<file path="src/rtl/spi_cfg_pkg.sv">
// Shared types and constants for the SPI converter configuration sequencer.
package spi_cfg_pkg;

    localparam int unsigned ADDR_W = 16;
    localparam int unsigned DATA_W = 16;
    localparam int unsigned CNT_W  = 16;

    localparam logic TGT_ADC = 1'b0;
    localparam logic TGT_DAC = 1'b1;

    typedef enum logic [2:0] {
        IDLE    = 3'd0,
        STARTUP = 3'd1,
        ISSUE   = 3'd2,
        GAP     = 3'd3,
        DONE    = 3'd4
    } state_t;

    // One table entry: target converter plus register address/data (33 bits)
    typedef struct packed {
        logic              tgt;
        logic [ADDR_W-1:0] addr;
        logic [DATA_W-1:0] data;
    } cmd_entry_t;

endpackage

</file>
<file path="src/rtl/spi_cfg_table.sv">
// Command table: DEPTH x 33-bit distributed RAM, synchronous write, asynchronous read.
// Contents are deliberately not reset so a host-loaded table survives a reset.
module spi_cfg_table
    import spi_cfg_pkg::*;
#(
    parameter int unsigned DEPTH = 16,
    parameter int unsigned IDXW  = 4
)(
    input  logic            clk,
    input  logic            we,
    input  logic [IDXW-1:0] wr_idx,
    input  cmd_entry_t      wr_entry,
    input  logic [IDXW-1:0] rd_idx,
    output cmd_entry_t      rd_entry_c
);

    cmd_entry_t mem [DEPTH];

    // Host write port
    always_ff @(posedge clk) begin
        if (we) begin
            mem[wr_idx] <= wr_entry;
        end
    end

    // Asynchronous read of the entry about to be issued
    assign rd_entry_c = mem[rd_idx];

endmodule

</file>
<file path="src/rtl/spi_cfg_sequencer.sv">
// Replays a host-loaded command table into the LTC2195 / AD9783 driver command ports
// with a startup delay and a fixed gap between triggers.
// Optional build macro: CFG_ABORT_EN adds abort_in to cut a running sequence short.
module spi_cfg_sequencer
    import spi_cfg_pkg::*;
#(
    parameter int unsigned DEPTH       = 16,
    parameter int unsigned IDXW        = 4,
    parameter int unsigned STARTUP_DLY = 1000,
    parameter int unsigned CMD_GAP     = 4096
)(
    input  logic              clk_in,
    input  logic              rst_in,
    input  logic              start_in,
    input  logic [IDXW:0]     n_cmd_in,
    input  logic              tbl_we_in,
    input  logic [IDXW-1:0]   tbl_idx_in,
    input  logic              tbl_tgt_in,
    input  logic [ADDR_W-1:0] tbl_addr_in,
    input  logic [DATA_W-1:0] tbl_data_in,
`ifdef CFG_ABORT_EN
    input  logic              abort_in,
`endif
    output logic              adc_cmd_trig_out,
    output logic              dac_cmd_trig_out,
    output logic [ADDR_W-1:0] cmd_addr_out,
    output logic [DATA_W-1:0] cmd_data_out,
    output logic [IDXW-1:0]   cmd_idx_out,
    output logic              busy_out,
    output logic              done_out
);

    localparam int unsigned NW = IDXW + 1;

    // Counter reload values; the counter runs load..0 so it spends load+1 cycles in a state
    localparam logic [CNT_W-1:0] STARTUP_LOAD =
        (STARTUP_DLY == 32'd0) ? '0 : CNT_W'(STARTUP_DLY - 32'd1);
    localparam logic [CNT_W-1:0] GAP_LOAD = CNT_W'(CMD_GAP - 32'd1);

    state_t            state_q, state_d;
    logic [CNT_W-1:0]  cnt_q, cnt_d;
    logic [NW-1:0]     idx_q, idx_d;
    logic [NW-1:0]     n_q, n_d;

    logic              abort_c;
    logic              tbl_we_c;
    logic [NW-1:0]     n_sel_c;
    logic [IDXW-1:0]   rd_idx_c;
    cmd_entry_t        wr_entry_c;
    cmd_entry_t        rd_entry_c;
    cmd_entry_t        issue_entry_c;

`ifdef CFG_ABORT_EN
    assign abort_c = abort_in;
`else
    assign abort_c = 1'b0;
`endif

    // Table is frozen while a sequence is in flight
    assign tbl_we_c   = tbl_we_in && ((state_q == IDLE) || (state_q == DONE));
    assign wr_entry_c = '{tgt: tbl_tgt_in, addr: tbl_addr_in, data: tbl_data_in};

    // Clamp the requested command count to the table depth
    assign n_sel_c = (n_cmd_in > NW'(DEPTH)) ? NW'(DEPTH) : n_cmd_in;

    // Index of the next entry to issue; a start from IDLE always begins at entry 0
    assign rd_idx_c = (state_q == IDLE) ? '0 : idx_q[IDXW-1:0];

    spi_cfg_table #(
        .DEPTH (DEPTH),
        .IDXW  (IDXW)
    ) u_table (
        .clk        (clk_in),
        .we         (tbl_we_c),
        .wr_idx     (tbl_idx_in),
        .wr_entry   (wr_entry_c),
        .rd_idx     (rd_idx_c),
        .rd_entry_c (rd_entry_c)
    );

    // Forward a same-cycle write so a zero-delay start sees the freshly written entry
    assign issue_entry_c = (tbl_we_c && (tbl_idx_in == rd_idx_c)) ? wr_entry_c : rd_entry_c;

    // State and counter registers
    always_ff @(posedge clk_in) begin
        if (rst_in) begin
            state_q <= IDLE;
            cnt_q   <= '0;
            idx_q   <= '0;
            n_q     <= '0;
        end else begin
            state_q <= state_d;
            cnt_q   <= cnt_d;
            idx_q   <= idx_d;
            n_q     <= n_d;
        end
    end

    // Next-state, shared down-counter and index sequencing
    always_comb begin
        state_d = state_q;
        cnt_d   = cnt_q;
        idx_d   = idx_q;
        n_d     = n_q;
        unique case (state_q)
            IDLE: begin
                if (start_in) begin
                    n_d   = n_sel_c;
                    idx_d = '0;
                    cnt_d = STARTUP_LOAD;
                    if ((n_sel_c != '0) && (STARTUP_DLY == 32'd0)) begin
                        state_d = ISSUE;
                    end else begin
                        state_d = STARTUP;
                    end
                end
            end
            STARTUP: begin
                if ((n_q == '0) || abort_c) begin
                    state_d = DONE;
                end else if (cnt_q == '0) begin
                    state_d = ISSUE;
                end else begin
                    cnt_d = cnt_q - CNT_W'(1);
                end
            end
            ISSUE: begin
                idx_d   = idx_q + NW'(1);
                cnt_d   = GAP_LOAD;
                state_d = abort_c ? DONE : GAP;
            end
            GAP: begin
                if (abort_c) begin
                    state_d = DONE;
                end else if (cnt_q == '0) begin
                    state_d = (idx_q < n_q) ? ISSUE : DONE;
                end else begin
                    cnt_d = cnt_q - CNT_W'(1);
                end
            end
            DONE: begin
                state_d = IDLE;
            end
            default: begin
                state_d = IDLE;
            end
        endcase
    end

    // Registered outputs, aligned with the state they describe
    always_ff @(posedge clk_in) begin
        if (rst_in) begin
            adc_cmd_trig_out <= 1'b0;
            dac_cmd_trig_out <= 1'b0;
            cmd_addr_out     <= '0;
            cmd_data_out     <= '0;
            cmd_idx_out      <= '0;
            busy_out         <= 1'b0;
            done_out         <= 1'b0;
        end else begin
            adc_cmd_trig_out <= (state_d == ISSUE) && (issue_entry_c.tgt == TGT_ADC);
            dac_cmd_trig_out <= (state_d == ISSUE) && (issue_entry_c.tgt == TGT_DAC);
            if (state_d == ISSUE) begin
                cmd_addr_out <= issue_entry_c.addr;
                cmd_data_out <= issue_entry_c.data;
                cmd_idx_out  <= rd_idx_c;
            end
            busy_out <= (state_d == STARTUP) || (state_d == ISSUE) || (state_d == GAP);
            if ((state_q == IDLE) && start_in) begin
                done_out <= 1'b0;
            end else if (state_d == DONE) begin
                done_out <= 1'b1;
            end
        end
    end

endmodule

</file>
<file path="config.mk">
export PLATFORM = asap7
export DESIGN_NAME = spi_cfg_sequencer
export DESIGN_NICKNAME = d
export VERILOG_FILES = /design/src/rtl/spi_cfg_pkg.sv /design/src/rtl/spi_cfg_table.sv /design/src/rtl/spi_cfg_sequencer.sv
export SDC_FILE = /design/constraint.sdc
export NUM_CORES = 1
export LEC_CHECK = 0
export ABC_CLOCK_PERIOD_IN_PS = 775
export BUFFER_PORTS_ARGS = -buffer_cell BUFx2_ASAP7_75t_R
export CORE_UTILIZATION = 57
export CORNER = TC
export CTS_CLUSTER_SIZE = 28
export DETAILED_ROUTE_END_ITERATION = 7
export PLACE_DENSITY = 0.76
export SYNTH_ARGS = -nofsm -noshare
export SYNTH_HDL_FRONTEND = slang
export SYNTH_SLANG_ARGS = --single-unit
</file>
<file path="constraint.sdc">
# times in ps, capacitances in fF
create_clock -name clk_in -period 775 [get_ports clk_in]
set_clock_uncertainty 5 [all_clocks]
set_input_delay 155 -clock clk_in [delete_from_list [all_inputs] [get_ports clk_in]]
set_output_delay 155 -clock clk_in [all_outputs]
set_load 10 [all_outputs]
</file>
==> impl_metrics.csv, run 1 <==
group,metric,value,unit
setup_path,critPathMaxFanout,64,
power,p_int,2.14,mW
grt,grt_pass1_vias,24300,
timing,min_period,562,ps
final_layout,n_antenna_cell,0,
setup_path,critPathBufInv,2,
hold_path,hold_depth,1,
setup_path,crit_top_cell,"BUFx3",
setup_path,crit_slowest_cell,"DFFHQNx1",
setup_path,reg2reg_depth,8,
power,switchingPower,0.757,mW
power,swShare,26.1,%
power,power_density,7190,mW/mm2
final_layout,final_area,403,um2
clocking,clockBufferDepth,3,
timing,rsz0062_at_grt,"false",
logic_synthesis,async_reset_ff_share,0,%
die,die-area,798,um2
place,numPortBuffers,85,
clocking,htree_levels,2,
grt,grt_pass1_wl,13300,um
routing,drt-wirelength-per-cell,2.88,um
flow_run,maxCapViolCount,0,
routing,wl,8870,um
logic_synthesis,synth_cells,2947,
die,die_h,28.3,um
routing,drtIter0Drc,892,
clocking,clock_sinks,597,
routing,viasPerCell,8.80,
timing,finalHoldViolCount,0,
setup_path,reg2reg_to,"cmd_addr_out[9]$_SDFFE_PP0P_",
setup_path,crit_path_start_kind,"register",
routing,dr.pass1.iters,4,
timing,setup_viol,0,
hold_path,min_path_type,"register to register",
clocking,cts.clk_slew.worst_paths,18,ps
die,core-area,679,um2
power,pwr-share-comb,23.6,%
routing,via_count,27100,
hold_path,whs_endpoint,"cnt_q[15]$_SDFFE_PP0P_",
grt,grt_overflow,0,
grt,gr-max-usage-layer,"M2",
setup_path,path_class,"register to register",
power,clockPowerShare,24.4,%
timing,max_clock_freq,1780,MHz
setup_path,reg2reg_slack,213,ps
setup_path,r2r_start,"state_q[1]$_SDFF_PP0_",
setup_path,crit_family,"buffers and inverters",
grt,m4_usage,3.05,%
die,die-width,28.3,um
timing,tightestPinTransition,338,ps
hold_path,hp-start,"cnt_q[15]$_SDFFE_PP0P_",
logic_synthesis,synth_warnings,1,
setup_path,worstPathArrival,640,ps
setup_path,cp-end-kind,"register",
clocking,post-cts-setup-buffer-count,0,
grt,use_m2,30.2,%
place,place_congestion,0.556,
outcome,status,"finished, violations left",
setup_path,crit_chain,"NAND3x2 > BUFx3 > BUFx3 > AO221x1 > OA211x2 > AO32x1 > OAI21x1 > AO21x1",
clocking,ctsRootBufferMaster,"BUFx8",
power,ir_drop,2420,uV
place,place_hpwl,5000,um
outcome,violations,"slew limit",
power,leakage,331,nW
clocking,cts_tree,"done",
die,initial_core_util,57.9,%
die,fp-row-count,96,
power,pwr-share-seq,52.0,%
final_layout,drive_gt1_share,16.3,%
clocking,clk_latency,94,ps
logic_synthesis,synth_cell_types,44,
timing,fin_crit_sh,72.5,%
clocking,cts_made_buffers,34,
place,dpl_cell_area,388,um2
timing,finalSetupTns,0,ps
timing,final_max_slew_viol_count,69,
logic_synthesis,synth_nets,2993,
setup_path,critPathMaxStageDelay,100,ps
routing,antenna_left,0,
logic_synthesis,ys_ff_latch,597,
setup_path,required,853,ps
timing,slew_headroom,-5.71,%
clocking,post_cts_resize_count,0,
final_layout,finalNetCount,2863,
routing,drc,0,
final_layout,area_growth,2.62,%
clocking,cts_hold_buf,0,
grt,grt_max_degree,148,
grt,grt_usage,12.9,%
logic_synthesis,netlist_area,393,um2
logic_synthesis,avgSynthCellArea,0.133,um2
die,pin_count,86,
logic_synthesis,yosysSeqAreaShare,44.3,%
logic_synthesis,ys.flop_type,"DFFHQNx1",
grt,use_m3,27.2,%
[cells in the final DEF, fill, tap and decap left out, types with 4 or more instances in the layout]
cell type	count
AND2x2	98
AND3x1	80
AND4x1	5
AO21x1	776
AO21x2	10
AO221x1	129
AO22x1	64
AO32x1	32
AOI211x1	6
AOI21x1	8
BUFx10	6
BUFx16f	30
BUFx2	90
BUFx3	27
BUFx4f	6
BUFx6f	12
BUFx8	5
DFFHQNx1	596
INVx1	57
NAND2x1	13
NOR2x1	541
OA211x2	44
OA21x2	84
OA33x2	4
OAI21x1	34
OR2x2	10
OR3x1	20
OR4x1	4
XNOR2x2	6
[area by class of cell]
cell class,instances,area (um2)
Sequential cell,597,174
Inverter,60,2.71
Fill cell,3340,276
Clock inverter,5,0.846
Clock buffer,55,14.1
Multi-Input combinational cell,2000,194
Timing Repair Buffer,124,10.3
Tap cell,241,7.03
[power by group through the flow]
stage	registers, mW	logic, mW	clock network (mW)
after floorplan	1.51	0.634	0
after CTS	1.51	0.680	0.708
after global routing	1.52	0.715	0.731
final	1.50	0.684	0.708
after detailed placement	1.53	0.676	0
after global placement	1.53	0.666	0
[Yosys cell counts (all sizes together) (20+ instances only)]
library cell / n / area [um2]
DFFHQN: 597 / 174
AO32: 32 / 3.73
BUF: 290 / 22.1
OA211: 44 / 5.13
INV: 60 / 2.64
AO221: 129 / 18.8
AND3: 81 / 7.10
AO22: 64 / 8.40
OA21: 84 / 8.57
AND2: 98 / 8.57
AO21: 786 / 68.9
NOR2: 542 / 47.5
OAI21: 34 / 3.97
OR3: 20 / 1.75
[metal layers]
metal	part of all wire, %	wire length, um
M5	2.4	212
M6	0.21	19
M7	0	0
M4	13	1150
M3	49	4350
M2	35	3140
[state kept, by name, indices dropped and copies added, names as in the netlist]
register,count
cmd_addr_out,16
done_out,1
cmd_idx_out,4
cmd_data_out,16
idx_q,5
cnt_q,16
busy_out,1
u_table.mem,528
adc_cmd_trig_out,1
n_q,5
state_q,3
dac_cmd_trig_out,1
[how the worst max path moves through the flow]
stage | startpoint | slack [ps] | cells past startpoint | end
floorplan | tbl_we_in | 406 | 6 | u_table.mem[11][10]$_DFFE_PP_
global placement | state_q[1]$_SDFF_PP0_ | 245 | 7 | adc_cmd_trig_out$_SDFF_PP0_
detailed placement | state_q[1]$_SDFF_PP0_ | 240 | 7 | adc_cmd_trig_out$_SDFF_PP0_
CTS | state_q[1]$_SDFF_PP0_ | 239 | 8 | cmd_addr_out[11]$_SDFFE_PP0P_
global route | state_q[1]$_SDFF_PP0_ | 203 | 8 | cmd_addr_out[9]$_SDFFE_PP0P_
finish | state_q[1]$_SDFF_PP0_ | 213 | 8 | cmd_addr_out[9]$_SDFFE_PP0P_
[per-stage QoR]
| stage | util, % | hold slack [ps] | instances | total power, mW | setup WS (ps) |
|---|---|---|---|---|---|
| 2_1_floorplan | - | 46.6 | 2947 | 2.15 | 406 |
| 3_5_place_dp | 57.2 | 49.3 | 3022 | 2.21 | 240 |
| 6_report | 59.4 | 48.7 | 3082 | 2.90 | 213 |
| 3_3_place_gp | 57.2 | 48.0 | 3022 | 2.19 | 245 |
| 4_1_cts | 59.4 | 49.2 | 3082 | 2.89 | 239 |
| 5_1_grt | 59.4 | 50.4 | 3082 | 2.96 | 203 |
[worst register-to-register path, stage by stage, from the launching register on]
cell and delay (ps):
DFFHQNx1 100, NAND3x2 95, BUFx3 91, BUFx3 94, AO221x1 77, OA211x2 27, AO32x1 28, OAI21x1 12
AO21x1 24
[kinds of logic after synthesis]
family | after synthesis | share of synthesized area [%]
DFF | 597 | 44.3
xor gates and xnor gates | 11 | 0.457
buffers and inverters | 350 | 6.30
and+or+nand+nor | 788 | 17.9
AOI/OAI and AO/OA | 1201 | 31.0
No activity file was read; power rests on OpenSTA's default activity.
==> run 2, diff against run 1 <==
--- a/config.mk
+++ b/config.mk
@@ -5,13 +5,14 @@
 export SDC_FILE = /design/constraint.sdc
 export NUM_CORES = 1
 export LEC_CHECK = 0
-export ABC_CLOCK_PERIOD_IN_PS = 775
+export ABC_AREA = 1
+export ABC_CLOCK_PERIOD_IN_PS = 480
 export BUFFER_PORTS_ARGS = -buffer_cell BUFx2_ASAP7_75t_R
 export CORE_UTILIZATION = 57
 export CORNER = TC
 export CTS_CLUSTER_SIZE = 28
 export DETAILED_ROUTE_END_ITERATION = 7
-export PLACE_DENSITY = 0.76
+export PLACE_DENSITY = 0.79
 export SYNTH_ARGS = -nofsm -noshare
 export SYNTH_HDL_FRONTEND = slang
 export SYNTH_SLANG_ARGS = --single-unit
==> constraint.sdc (replaced) <==
# times in ps, capacitances in fF
create_clock -name clk_in -period 480 [get_ports clk_in]
set_clock_uncertainty 5 [all_clocks]
set_input_delay 96 -clock clk_in [delete_from_list [all_inputs] [get_ports clk_in]]
set_output_delay 96 -clock clk_in [all_outputs]
set_load 10 [all_outputs]
==> run 2 against run 1 <==
The run now ends clean. Cell area grew 11%. First-iteration DRC count fell by 35%. Maximum frequency rose by 35%. Critical path depth grew 2. Register-to-register slack lost 150 ps. Die area rose by 9.5%. Clock power up 60%. Area after synthesis up 10%. Hold slack lost 27 ps. Combinational power grew 77%. Critical path type unchanged. Largest power group unchanged.
==> impl_metrics.csv, run 2 <==
group,metric,value,unit
logic_synthesis,synth_nets,3460,
final_layout,n_antenna_cell,0,
die,fp-row-count,101,
power,p_int,3.48,mW
logic_synthesis,async_reset_ff_share,0,%
routing,viasPerCell,7.92,
place,numPortBuffers,85,
die,pin_count,86,
power,swShare,28.7,%
power,switchingPower,1.40,mW
final_layout,nFillCells,3694,
grt,grt_overflow,0,
routing,drc,0,
timing,tightestPinTransition,261,ps
timing,rsz0062_at_grt,"false",
timing,min_period,416,ps
setup_path,critPathMaxFanout,37,
clocking,htree_levels,2,
setup_path,cp-end-kind,"register",
power,pwr-share-comb,24.7,%
routing,drt-wirelength-per-cell,2.56,um
grt,grt_max_degree,101,
final_layout,largest_reg_flops,528,
clocking,cts_made_buffers,34,
timing,finalSetupTns,0,ps
routing,drtIter0Drc,581,
die,initial_core_util,57.8,%
logic_synthesis,synth_warnings,1,
setup_path,worstPathArrival,480,ps
flow_run,maxCapViolCount,0,
timing,fin_crit_sh,86.7,%
final_layout,drive_gt1_share,13.1,%
logic_synthesis,synth_cells,3414,
logic_synthesis,ys.flop_type,"DFFHQNx1",
logic_synthesis,yosysMostFrequentCell,"NOR2x1",
setup_path,r2r_start,"state_q[1]$_SDFF_PP0_",
hold_path,hp-start,"n_cmd_in[0]",
setup_path,path_class,"register to register",
die,die-width,29.6,um
routing,wl,9220,um
timing,max_clock_freq,2400,MHz
place,place_congestion,0.567,
clocking,clockBufferDepth,3,
logic_synthesis,synth_top_area_share,40.2,%
timing,final_max_slew_viol_count,0,
power,clockPowerShare,23.3,%
logic_synthesis,ys_top_cells_by_area,"DFFHQNx1 40%, NOR2x1 16%, AO21x1 11%, OAI21x1 8.3%, AOI21x1 4.8%",
clocking,post_cts_resize_count,0,
final_layout,finalNetCount,3365,
logic_synthesis,ys_ff_latch,597,
place,dp_slack,79.1,ps
timing,finalHoldViolCount,0,
logic_synthesis,netlist_area,433,um2
final_layout,final_common_cell,"NOR2x1",
grt,grt_pass1_wl,14000,um
routing,via_count,28500,
setup_path,crit_chain,"NAND3x1 > NAND2x2 > INVx6 > BUFx10 > OAI21x1 > NAND2x1 > OAI21x1 > NOR2x1 > OAI21x1 > AOI21x1",
clocking,clk_latency,95,ps
die,die-area,874,um2
routing,antenna_left,0,
place,place_hpwl,5570,um
final_layout,final_cell_mix,"791 x NOR2x1, 596 x DFFHQNx1, 549 x AO21x1",
outcome,status,"finished clean",
logic_synthesis,synth.largest_area_cell,"DFFHQNx1",
routing,dr.pass1.iters,4,
setup_path,crit_path_start_kind,"register",
die,die_h,29.6,um
grt,grt_pass1_vias,25600,
timing,worst_slack,63.9,ps
timing,setup_viol,0,
timing,slew_headroom,18.4,%
power,power_density,10900,mW/mm2
hold_path,min_path_type,"primary input to register",
setup_path,critPathLaunch,"state_q[1]$_SDFF_PP0_",
logic_synthesis,avgSynthCellArea,0.127,um2
clocking,cts.clk_slew.worst_paths,17,ps
power,pwr-share-seq,52.0,%
logic_synthesis,synth_cell_types,36,
power,leakage,372,nW
clocking,cts_hold_buf,0,
final_layout,regMostFlops,"u_table.mem",
setup_path,critPathMaxStageDelay,73,ps
final_layout,area_growth,3.28,%
setup_path,required,544,ps
clocking,clock_sinks,597,
die,core-area,750,um2
setup_path,crit_slowest_cell,"DFFHQNx1",
logic_synthesis,yosysSeqAreaShare,40.2,%
clocking,cts_tree,"done",
logic_synthesis,ys_top_cells_by_count,"791 x NOR2x1, 597 x DFFHQNx1, 549 x AO21x1, 310 x OAI21x1, 233 x BUFx2",
clocking,post-cts-setup-buffer-count,0,
power,ir_drop,7370,uV
clocking,ctsRootBufferMaster,"BUFx8",
grt,grt_usage,12.6,%
setup_path,crit_top_cell,"OAI21x1",
==> run 2: metrics by stage <==
stage / util (%) / std cells / power (mW) / area, um2 / hold WS, ps
after CTS: 59.7 / 3597 / 4.88 / 447 / 16.1
after floorplan: - / 3414 / 3.67 / 433 / 60.2
after detailed placement: 57.7 / 3536 / 3.78 / 433 / 62.9
final: 59.7 / 3597 / 4.88 / 447 / 22.0
after global routing: 59.7 / 3597 / 5.01 / 447 / 16.1
after global placement: 57.7 / 3536 / 3.75 / 433 / 62.3
==> run 2: metal layers <==
metal | routed length [um] | vias to the layer above | GRT usage [%]
M4 | 1040 | 152 | 2.03
M5 | 288 | 2 | 2.75
M7 | 0 | - | 0
M2 | 3330 | 15600 | 29.7
M1 | - | 10900 | -
M6 | 0 | 0 | 0
M3 | 4560 | 1813 | 26.7
==> run 2: path summary, 6_finish.rpt <==
path,end,slack (ps),cells after the start
worst max-delay path,cmd_data_out[5]$_SDFFE_PP0P_,64,10
worst max register to register,cmd_data_out[5]$_SDFFE_PP0P_,64,10
worst min-delay path,n_q[0]$_SDFFE_PP0P_,22,2
worst min register to register,done_out$_SDFFE_PP0P_,63,2
==> run 2: critical path, delay by kind of cell (launching register included) <==
family,cells,cell delay [ps]
and+or+nand+nor,4,117
DFF,1,73
buffers and inverters,2,90
AOI/OAI and AO/OA,4,66
==> run 2: cell type report <==
| class | count | area, um2 | share of cell area [%] |
|---|---|---|---|
| multi-input cells | 2339 | 228 | 50.9 |
| inverters | 195 | 8.84 | 1.98 |
| repair buffers | 152 | 14.6 | 3.27 |
| clock inverters | 10 | 0.860 | 0.192 |
| flip-flops and latches | 597 | 174 | 38.9 |
| well taps | 253 | 7.38 | 1.65 |
| clock buffers | 51 | 13.7 | 3.07 |
==> run 2: cell families after synthesis <==
family	count (synthesis)	share of synthesized area [%]
flops	597	40.2
compound gates	1164	27.9
buf+inv	478	7.22
xor+xnor	6	0.222
simple gates	1169	24.4
==> run 2: power groups by stage <==
stage | sequential (mW) | combinational, mW | clock [mW]
floorplan | 2.56 | 1.12 | 0
global placement | 2.58 | 1.18 | 0
detailed placement | 2.59 | 1.20 | 0
CTS | 2.54 | 1.21 | 1.14
global route | 2.56 | 1.27 | 1.18
finish | 2.54 | 1.21 | 1.13
